--- src/rtl/fetch_pkg.sv ---
// Shared types and constants for the RV32 instruction-fetch stage.
// Optional perf counter in fetch_stage is enabled with FETCH_PERF_CNT_EN.
package fetch_pkg;

    typedef enum logic [1:0] {
        REQ  = 2'd0,
        WAIT = 2'd1,
        DROP = 2'd2
    } fetch_state_t;

    localparam logic [31:0] NOP_INSTR = 32'h0000_0013;
    localparam logic [31:0] PC_STEP   = 32'd4;

    typedef struct packed {
        logic [31:0] instr;
        logic [31:0] pc;
    } fetch_entry_t;

    function automatic logic [31:0] align_pc(input logic [31:0] pc);
        return {pc[31:2], 2'b00};
    endfunction

endpackage

--- src/rtl/fetch_buf.sv ---
// Two-entry fetch output buffer: an output register facing decode plus a
// skid register that catches a response arriving while decode is stalled.
module fetch_buf
    import fetch_pkg::*;
(
    input  logic         clk,
    input  logic         rst_n,
    input  logic         push,
    input  fetch_entry_t push_entry,
    input  logic         pop,
    input  logic         flush,
    output logic         out_valid,
    output fetch_entry_t out_entry,
    output logic         full_skid
);

    logic         out_valid_reg;
    logic         skid_valid_reg;
    fetch_entry_t out_entry_reg;
    fetch_entry_t skid_entry_reg;
    logic         out_free;

    // The output slot can take new data when empty or being consumed this edge.
    assign out_free = !out_valid_reg || pop;

    always_ff @(posedge clk) begin
        if (!rst_n) begin
            out_valid_reg  <= 1'b0;
            skid_valid_reg <= 1'b0;
            out_entry_reg  <= '{instr: NOP_INSTR, pc: 32'h0000_0000};
            skid_entry_reg <= '{instr: NOP_INSTR, pc: 32'h0000_0000};
        end else if (flush) begin
            out_valid_reg  <= 1'b0;
            skid_valid_reg <= 1'b0;
        end else if (out_free) begin
            if (skid_valid_reg) begin
                out_entry_reg  <= skid_entry_reg;
                out_valid_reg  <= 1'b1;
                skid_valid_reg <= push;
                if (push) begin
                    skid_entry_reg <= push_entry;
                end
            end else begin
                out_valid_reg <= push;
                if (push) begin
                    out_entry_reg <= push_entry;
                end
            end
        end else if (push) begin
            skid_valid_reg <= 1'b1;
            skid_entry_reg <= push_entry;
        end
    end

    // An empty slot presents a NOP but keeps the last PC visible.
    assign out_valid = out_valid_reg;
    assign out_entry = '{instr: (out_valid_reg ? out_entry_reg.instr : NOP_INSTR),
                         pc:    out_entry_reg.pc};
    assign full_skid = skid_valid_reg;

endmodule

--- src/rtl/fetch_stage.sv ---
// RV32 instruction-fetch stage: PC, single-outstanding request FSM, redirect
// handling. Define FETCH_PERF_CNT_EN to add the perf_fetched counter port.
module fetch_stage
    import fetch_pkg::*;
#(
    parameter logic [31:0] RESET_PC = 32'h0000_0000
) (
    input  logic        clk,
    input  logic        rst_n,
    output logic        imem_req_valid,
    input  logic        imem_req_ready,
    output logic [31:0] imem_req_addr,
    input  logic        imem_rsp_valid,
    input  logic [31:0] imem_rsp_data,
    input  logic        redirect_valid,
    input  logic [31:0] redirect_pc,
    output logic        id_valid,
    input  logic        id_ready,
    output logic [31:0] id_instr,
    output logic [31:0] id_pc
`ifdef FETCH_PERF_CNT_EN
    ,
    output logic [31:0] perf_fetched
`endif
);

    fetch_state_t state_reg, state_next;
    logic [31:0]  pc_reg, pc_next;
    logic [31:0]  req_pc_reg, req_pc_next;
    logic         req_fire;
    logic         push;
    logic         full_skid;
    logic         out_valid;
    fetch_entry_t push_entry;
    fetch_entry_t out_entry;

    // Holding off requests while the skid is full guarantees every response has a slot.
    assign imem_req_valid = rst_n && (state_reg == REQ) && !full_skid;
    assign imem_req_addr  = pc_reg;
    assign req_fire       = imem_req_valid && imem_req_ready;
    assign push           = (state_reg == WAIT) && imem_rsp_valid && !redirect_valid;
    assign push_entry     = '{instr: imem_rsp_data, pc: req_pc_reg};

    always_comb begin
        state_next  = state_reg;
        pc_next     = pc_reg;
        req_pc_next = req_pc_reg;
        if (req_fire) begin
            req_pc_next = pc_reg;
            pc_next     = pc_reg + PC_STEP;
        end
        case (state_reg)
            REQ:     if (req_fire) state_next = redirect_valid ? DROP : WAIT;
            WAIT:    if (imem_rsp_valid) state_next = REQ;
                     else if (redirect_valid) state_next = DROP;
            DROP:    if (imem_rsp_valid) state_next = REQ;
            default: state_next = REQ;
        endcase
        // A request accepted alongside a redirect is stale; DROP swallows its response.
        if (redirect_valid) begin
            pc_next = align_pc(redirect_pc);
        end
    end

    always_ff @(posedge clk) begin
        if (!rst_n) begin
            state_reg  <= REQ;
            pc_reg     <= RESET_PC;
            req_pc_reg <= RESET_PC;
        end else begin
            state_reg  <= state_next;
            pc_reg     <= pc_next;
            req_pc_reg <= req_pc_next;
        end
    end

    fetch_buf u_buf (
        .clk        (clk),
        .rst_n      (rst_n),
        .push       (push),
        .push_entry (push_entry),
        .pop        (id_ready),
        .flush      (redirect_valid),
        .out_valid  (out_valid),
        .out_entry  (out_entry),
        .full_skid  (full_skid)
    );

    assign id_valid = out_valid;
    assign id_instr = out_entry.instr;
    assign id_pc    = out_entry.pc;

`ifdef FETCH_PERF_CNT_EN
    logic [31:0] perf_fetched_reg;

    // Counts decode handshakes, including one coinciding with a redirect.
    always_ff @(posedge clk) begin
        if (!rst_n) begin
            perf_fetched_reg <= 32'h0000_0000;
        end else if (id_valid && id_ready) begin
            perf_fetched_reg <= perf_fetched_reg + 32'd1;
        end
    end

    assign perf_fetched = perf_fetched_reg;
`endif

endmodule

--- config.mk ---
export PLATFORM = asap7
export DESIGN_NAME = fetch_stage
export DESIGN_NICKNAME = d
export VERILOG_FILES = /design/src/rtl/fetch_pkg.sv /design/src/rtl/fetch_buf.sv /design/src/rtl/fetch_stage.sv
export SDC_FILE = /design/constraint.sdc
export NUM_CORES = 1
export LEC_CHECK = 0
export BUFFER_PORTS_ARGS = -buffer_cell BUFx3_ASAP7_75t_R
export CORE_ASPECT_RATIO = 1.1
export CORE_MARGIN = 1.2
export CORE_UTILIZATION = 25
export CORNER = BC
export DETAILED_ROUTE_END_ITERATION = 8
export GPL_TIMING_DRIVEN = 0
export PLACE_DENSITY_LB_ADDON = 0.1
export SLEW_MARGIN = 5
export SYNTH_ARGS = -nofsm -noshare
export SYNTH_HDL_FRONTEND = slang
export SYNTH_HIERARCHICAL = 1
export SYNTH_MINIMUM_KEEP_SIZE = 0
export SYNTH_SLANG_ARGS = --single-unit
--- constraint.sdc ---
# times in ps, capacitances in fF
create_clock -name clk -period 430 [get_ports clk]
set_input_delay 21.5 -clock clk [delete_from_list [all_inputs] [get_ports clk]]
set_output_delay 21.5 -clock clk [all_outputs]
set_load 2 [all_outputs]
==> flow_summary.json, run 1 <==
{
  "status": "finished clean",
  "reg2reg_depth": 8,
  "cpMostUsedCell": "BUFx2",
  "regArea_um2": 56.0,
  "yosys.area.top_type_share": 0.404,
  "cp.arrival_ps": 336,
  "synth_area_per_cell_um2": 0.127,
  "die_area_um2": 673,
  "multi_input_area_um2": 67.0,
  "cap_violations": 0,
  "netlist_instances": 1089,
  "fin_skew_ps": 4.80,
  "fillers": 2748,
  "hpwlAfterDp_mm": 2.79,
  "insertion_delay_ps": 62,
  "hold_path_depth": 4,
  "crit_chain": "INVx1 -> BUFx2 -> BUFx2 -> INVx1 -> AND5x1 -> BUFx2 -> BUFx2 -> OA211x2",
  "tns_ps": 0,
  "yosysMostFrequentCell": "DFFHQNx1",
  "clock_path_buffers": 2,
  "grtUsageTotal": 0.0694,
  "slew_viol_final": 0,
  "p_leak_uw": 0.127,
  "hold_violations": 0,
  "io_pins": 168,
  "antenna_cells": 0,
  "cts_root_buffer": "BUFx8",
  "first_pass_iters": 4,
  "cts.repair.resized": 0,
  "synth_top_cells_by_area": "DFFHQNx1, OA211x2, NAND2x1",
  "wl_mm": 3.83,
  "grt_pass1_vias": 10000,
  "clk_pin_slew_ps": 12,
  "power.internal_uw": 1260,
  "drive_above_1_share": 0.520,
  "setup_viol": 0,
  "period_needed_ps": 285,
  "grt_max_degree": 17,
  "worstSetupEndpointType": "flip-flop",
  "maxSlewHeadroom": 0.831,
  "grt_pass1_wl_mm": 5.72,
  "numCtsBuffers": 17,
  "synth_top_cells_by_count": "DFFHQNx1, NAND2x1, OA211x2",
  "critPathSlowestCell": "AND5x1",
  "synthesis.area_um2": 139,
  "peakVddDrop_mv": 2.84,
  "avgRoutedWirePerCell_um": 2.36,
  "rows": 90,
  "power-per-cell-area_nw_per_um2": 9270,
  "clkPwrFrac": 0.473,
  "nets": 1498,
  "synth-seq-cells": 192,
  "fmax_ghz": 3.51,
  "place_ws_ps": 139,
  "syn_to_final_growth_pct": 27.7,
  "vias_per_cell": 6.56,
  "worst_slack_ps": 145,
  "first_iter_violations": 232,
  "rsz0062_at_grt": "false",
  "max_stage_delay_ps": 46,
  "seqPwrFrac": 0.432,
  "num_vias": 10600,
  "yosysSeqAreaShare": 0.404,
  "cts_setup_buffers": 0,
  "gp_congestion": 0.538,
  "p_sw_uw": 381,
  "initial_core_util": 0.255,
  "coreArea_um2": 543,
  "drc": 0,
  "io_buffers": 163,
  "ys.flop_type": "DFFHQNx1",
  "chipHeight_um": 27.1,
  "holdCritPathClass": "input pin to flip-flop",
  "crit_type": "flip-flop to flip-flop",
  "cts.sinks": 192,
  "cts_tree": "done",
  "ant_nets": 0,
  "p_comb_frac": 0.095,
  "cts_htree_levels": 4,
  "worstSetupStartpointType": "flip-flop",
  "timing.final.crit_share": 0.663,
  "postCtsHoldBufs": 152,
  "synthArstFlopShare": 0,
  "worst_pin_slew_ps": 54.2,
  "critPathMaxFanout": 12,
  "crit_required_ps": 481,
  "die-width_um": 24.8,
  "grt.overflow.total": 0,
  "synth_area_leader_cell": "DFFHQNx1",
  "synth_cell_type_count": 37,
  "switching_share": 0.232,
  "ys_warn_count": 33
}
[kinds of logic after synthesis]
logic type	after synthesis	synth area share
adders and majority gates	1	0.000947
AOI/OAI and AO/OA	278	0.226
buffers and inverters	227	0.112
and+or+nand+nor	381	0.246
DFF	192	0.404
xor gates and xnor gates	9	0.0106
other	1	0.000316
[worst max-delay path, delay by kind of cell (launching register included)]
family / cells / cell delay, ps
buffers and inverters: 6 / 155
AND/OR/NAND/NOR: 1 / 46
flip-flops: 1 / 43
AO/OA/AOI/OAI: 1 / 23
[power groups by stage]
stage	sequential, uW	clock, uW	combinational [uW]
2_1_floorplan	726	0	82.8
3_3_place_gp	728	0	131
3_5_place_dp	728	0	131
4_1_cts	708	789	158
5_1_grt	708	812	165
6_report	708	776	156
[metrics by stage]
step                total power [uW]  area, um2  hold slack (ps)  std cells   util
floorplan                        808        139             24.6       1094      -
global placement                 859        158             38.2       1437  0.291
detailed placement               859        158             37.6       1437  0.291
CTS                             1660        177            0.150       1618  0.326
global route                    1690        177            0.621       1618  0.326
finish                          1640        177             4.11       1618  0.326
[final timing paths]
kind	start	endpoint	slack, ps
setup / recovery	u_buf/full_skid	req_pc_reg[18]	145
hold / removal	imem_rsp_data[15]	u_buf/skid_entry_reg[47]	4
setup reg to reg	u_buf/full_skid	req_pc_reg[18]	145
hold reg to reg	req_pc_reg[24]	u_buf/skid_entry_reg[24]	49
[layer usage]
metal	routed length (um)	global-route usage	up-vias
M7	0	0	-
M6	0	0	0
M5	67	0.0139	0
M4	293	0.0280	63
M3	1730	0.131	477
M2	1730	0.166	5768
M1	-	-	4300
[layout make-up]
cell class                      instances  share of cell area
Clock inverter                          5             0.00247
Clock buffer                           24              0.0402
Timing Repair Buffer                  315               0.143
Buffer                                124              0.0621
Sequential cell                       192               0.316
Multi-Input combinational cell        669               0.379
Tap cell                              180              0.0297
Tie cell                                6             0.00148
Inverter                              103              0.0255
[cells in the final DEF, fill, tap and decap left out, types with 4 or more instances in the layout]
cell type,n
INVx1,103
BUFx16f,16
OR5x1,4
NAND2x1,169
OR3x1,28
BUFx2,250
BUFx4f,4
BUFx3,175
AO221x1,4
XNOR2x2,7
DFFHQNx1,192
OR4x1,14
BUFx6f,5
AND3x1,23
OA211x2,163
TIELOx1,6
OR2x2,13
OAI21x1,10
NOR2x1,98
AO21x1,18
BUFx12f,7
OA21x2,70
AO32x1,8
AND2x2,18
Note: power is estimated with default switching activity, not from simulation.
==> run 2: changes to the inputs <==
==> constraint.sdc (replaced) <==
# times in ps, capacitances in fF
create_clock -name clk -period 290 [get_ports clk]
set_input_delay 14.5 -clock clk [delete_from_list [all_inputs] [get_ports clk]]
set_output_delay 14.5 -clock clk [all_outputs]
set_load 2 [all_outputs]
==> flow_summary.json, run 2 (synthesis results as in run 1) <==
{
  "coreArea_um2": 543,
  "peakVddDrop_mv": 4.21,
  "setup_viol": 0,
  "io_pins": 168,
  "maxSlewHeadroom": 0.784,
  "cp.arrival_ps": 325,
  "wl_mm": 3.80,
  "p_sw_uw": 564,
  "hold_violations": 0,
  "slew_viol_final": 0,
  "chipHeight_um": 27.1,
  "critPathMaxFanout": 21,
  "final_cell_mix": "BUFx2, DFFHQNx1, BUFx3, NAND2x1, OA211x2",
  "grt_pass1_wl_mm": 5.70,
  "p_comb_frac": 0.098,
  "cts_tree": "done",
  "ant_nets": 0,
  "power-per-cell-area_nw_per_um2": 13600,
  "fmax_ghz": 3.67,
  "placed_cells": 1437,
  "insertion_delay_ps": 62,
  "seqPwrFrac": 0.431,
  "cts.sinks": 192,
  "grtUsageTotal": 0.0690,
  "cts_setup_buffers": 0,
  "syn_to_final_growth_pct": 29.5,
  "vias_per_cell": 6.49,
  "die_area_um2": 673,
  "worstSetupEndpointType": "flip-flop",
  "utilization": 0.330,
  "nets": 1532,
  "hpwlAfterDp_mm": 2.79,
  "status": "finished clean",
  "worstSetupStartpointType": "flip-flop",
  "holdCritPathClass": "input pin to flip-flop",
  "rows": 90,
  "grt.overflow.total": 0,
  "clk_pin_slew_ps": 11,
  "timing.final.crit_share": 0.939,
  "p_total_uw": 2440,
  "final_common_cell": "BUFx2",
  "power.internal_uw": 1870,
  "worst_pin_slew_ps": 69.2,
  "antenna_cells": 0,
  "crit_required_ps": 343,
  "clock_path_buffers": 2,
  "drive_above_1_share": 0.531,
  "grt_pass1_vias": 10100,
  "gp_congestion": 0.538,
  "period_needed_ps": 272,
  "first_pass_iters": 4,
  "p_leak_uw": 0.129,
  "grt_max_degree": 17,
  "avgRoutedWirePerCell_um": 2.30,
  "fillers": 2764,
  "switching_share": 0.231,
  "cap_violations": 0,
  "drc": 0,
  "io_buffers": 163,
  "cts.repair.resized": 0,
  "num_vias": 10700,
  "cts_root_buffer": "BUFx8",
  "finalNonFillerCells": 1652,
  "crit_type": "flip-flop to flip-flop",
  "die-width_um": 24.8,
  "rsz0062_at_grt": "false",
  "initial_core_util": 0.255,
  "cts_htree_levels": 4,
  "clkPwrFrac": 0.472,
  "numCtsBuffers": 17,
  "fin_skew_ps": 4.43,
  "first_iter_violations": 204
}
==> run 2: cell count changes in the layout (fill, tap and decap cells not counted), sizes merged <==
cell  change
BUF      +34
==> run 2: critical path, cell delays in order (launching register included) <==
cell and delay [ps]:
DFFHQNx1 44, INVx1 17, BUFx2 38, OR4x1 33
BUFx2 22, BUFx3 26, OR4x1 32, NOR2x1 9
AO211x2 18, BUFx2 13
==> run 2: path summary, 6_finish.rpt <==
check	start	end	slack (ps)	depth (start not counted)
min	redirect_pc[18]	imem_req_addr[18]	6	5
max	u_buf/full_skid	imem_req_addr[30]	18	9
max reg2reg	u_buf/full_skid	imem_req_addr[30]	18	9
min reg2reg	req_pc_reg[24]	u_buf/skid_entry_reg[24]	49	2
==> run 2: repair_timing <==
| action | in CTS | in global routing |
|---|---|---|
| endpoints found under the setup margin | 0 | 33 |
| hold buffers | 187 | 0 |
| hold endpoints to repair | 98 | 0 |
==> run 2: through the flow <==
stage / cell area [um2] / worst slack, ps / hold slack, ps / setup TNS, ps
2_1_floorplan: 139 / 46.1 / 17.6 / 0
3_3_place_gp: 158 / -0.279 / 31.2 / -1.55
3_5_place_dp: 158 / -0.936 / 30.6 / -6.56
4_1_cts: 179 / 1.32 / 0.140 / 0
5_1_grt: 179 / 1.21 / 1.12 / 0
6_report: 179 / 17.8 / 5.50 / 0
==> run 2: final cells by class <==
class / instances / area (um2) / share of cell area
Tap cell: 180 / 5.25 / 0.0293
Clock buffer: 24 / 7.12 / 0.0397
Multi-Input combinational cell: 669 / 67.0 / 0.374
Inverter: 103 / 4.51 / 0.0251
Buffer: 123 / 10.9 / 0.0609
Tie cell: 6 / 0.262 / 0.00146
Sequential cell: 192 / 56.0 / 0.312
Clock inverter: 5 / 0.437 / 0.00244
Timing Repair Buffer: 350 / 27.9 / 0.155
==> run 2: layer usage <==
| metal | track usage | wire, um | part of all wire | vias up |
|---|---|---|---|---|
| M2 | 0.165 | 1720 | 0.45 | 5817 |
| M6 | 0 | 0 | 0 | 0 |
| M7 | 0 | 0 | 0 | - |
| M4 | 0.0277 | 281 | 0.074 | 64 |
| M1 | - | - | - | 4368 |
| M3 | 0.131 | 1730 | 0.46 | 468 |
| M5 | 0.0139 | 67 | 0.018 | 0 |
==> run 2: power groups by stage <==
stage	clock network (uW)	registers [uW]	logic, uW
final	1150	1050	238
after global routing	1200	1050	252
after CTS	1170	1050	241
after detailed placement	0	1080	194
after floorplan	0	1080	123
after global placement	0	1080	194
==> run 3: changes to the inputs <==
==> constraint.sdc (replaced) <==
# times in ps, capacitances in fF
create_clock -name clk -period 290 [get_ports clk]
set_input_delay 58 -clock clk [delete_from_list [all_inputs] [get_ports clk]]
set_output_delay 58 -clock clk [all_outputs]
set_load 2 [all_outputs]
==> flow_summary.json, run 3 (synthesis results as in run 1) <==
{
  "fin_skew_ps": 5.56,
  "initial_core_util": 0.255,
  "worst_slack_ps": 18.2,
  "timing.final.crit_share": 0.937,
  "die_area_um2": 673,
  "first_iter_violations": 193,
  "holdCritPathClass": "input pin to flip-flop",
  "wl_mm": 3.72,
  "vias_per_cell": 6.77,
  "ant_nets": 0,
  "critPathMaxFanout": 21,
  "io_buffers": 163,
  "num_vias": 9912,
  "rsz0062_at_grt": "false",
  "worstSetupEndpointType": "output port",
  "syn_to_final_growth_pct": 19.6,
  "cts_tree": "done",
  "place_ws_ps": -14.6,
  "io_pins": 168,
  "crit_buf_inv": 4,
  "drc": 0,
  "postCtsHoldBufs": 0,
  "status": "finished clean",
  "clock_path_buffers": 2,
  "grt_max_degree": 22,
  "fmax_ghz": 3.68,
  "clk_pin_slew_ps": 11,
  "power-per-cell-area_nw_per_um2": 14400,
  "gp_congestion": 0.538,
  "timing.hold.ws_ps": 9.91,
  "cap_violations": 0,
  "first_pass_iters": 3,
  "tns_ps": 0,
  "p_leak_uw": 0.120,
  "nets": 1345,
  "crit_family": "buffers and inverters",
  "grt_pass1_wl_mm": 5.48,
  "hpwlAfterDp_mm": 2.79,
  "coreArea_um2": 543,
  "finalNonFillerCells": 1465,
  "setup_viol": 0,
  "insertion_delay_ps": 63,
  "crit_required_ps": 232,
  "numCtsBuffers": 17,
  "critPathSlowestCell": "DFFHQNx1",
  "grt_pass1_vias": 9243,
  "final_common_cell": "DFFHQNx1",
  "drive_above_1_share": 0.463,
  "worstSetupStartpointType": "flip-flop",
  "crit_chain": "INVx1 -> BUFx3 -> INVx1 -> AND4x1 -> BUFx3",
  "cts_htree_levels": 4,
  "cts.sinks": 192,
  "grtUsageTotal": 0.0670,
  "rows": 90,
  "max_stage_delay_ps": 43,
  "hold_violations": 0,
  "worst_pin_slew_ps": 55.1,
  "chipHeight_um": 27.1,
  "utilization": 0.305,
  "placed_cells": 1437,
  "cts_root_buffer": "BUFx8",
  "cp.arrival_ps": 214,
  "period_needed_ps": 272,
  "slew_viol_final": 0,
  "die-width_um": 24.8,
  "antenna_cells": 0,
  "crit_type": "flip-flop to output port",
  "maxSlewHeadroom": 0.828,
  "avgRoutedWirePerCell_um": 2.54,
  "final_cell_mix": "DFFHQNx1, BUFx3, NAND2x1, OA211x2, INVx1",
  "peakVddDrop_mv": 4.20,
  "grt.overflow.total": 0
}
[run 3: per-layer routing]
metal / wire [um] / global-route usage / part of all wire
M6: 0 / 0 / 0
M7: 0 / 0 / 0
M5: 85 / 0.0157 / 0.023
M4: 286 / 0.0296 / 0.077
M3: 1650 / 0.123 / 0.44
M2: 1690 / 0.160 / 0.46
[run 3: final timing paths]
path	startpoint	depth (start not counted)	to	slack, ps
min	redirect_pc[5]	3	imem_req_addr[5]	10
max	u_buf/full_skid	5	imem_req_valid	18
max reg2reg	u_buf/full_skid	7	req_pc_reg[18]	33
min reg2reg	u_buf/skid_entry_reg[32]	2	u_buf/skid_entry_reg[32]	48
[run 3: worst reg2reg max path, stage delays in order (launching register included)]
cell and delay [ps]:
DFFHQNx1 43, INVx1 17, BUFx3 31, INVx1 19
AND5x1 47, BUFx2 36, BUFx2 30, OA211x2 23
[run 3: final cells by class]
cell class                      count  area [um2]
Tie cell                            6       0.262
Timing Repair Buffer              163        14.3
Sequential cell                   192        56.0
Tap cell                          180        5.25
Fill cell                        2690         377
Clock buffer                       24        7.12
Clock inverter                      5       0.437
Buffer                            123        10.9
Multi-Input combinational cell    669        67.0
Inverter                          103        4.51
[run 3: per-stage QoR]
step | total power (uW) | instance area [um2]
2_1_floorplan | 1200 | 139
3_3_place_gp | 1270 | 158
3_5_place_dp | 1270 | 158
4_1_cts | 2410 | 166
5_1_grt | 2460 | 166
6_report | 2390 | 166
[run 3: report_power, final]
group          internal (uW)  switching [uW]
logic                   94.3            97.4
clock network            715             435
registers               1030            20.9
[run 3: repair_timing]
item,in CTS,in global routing
pin swaps,0,0
setup endpoints to repair,1,1
resized for setup,0,1
setup buffers,0,0
hold endpoints to repair,0,0
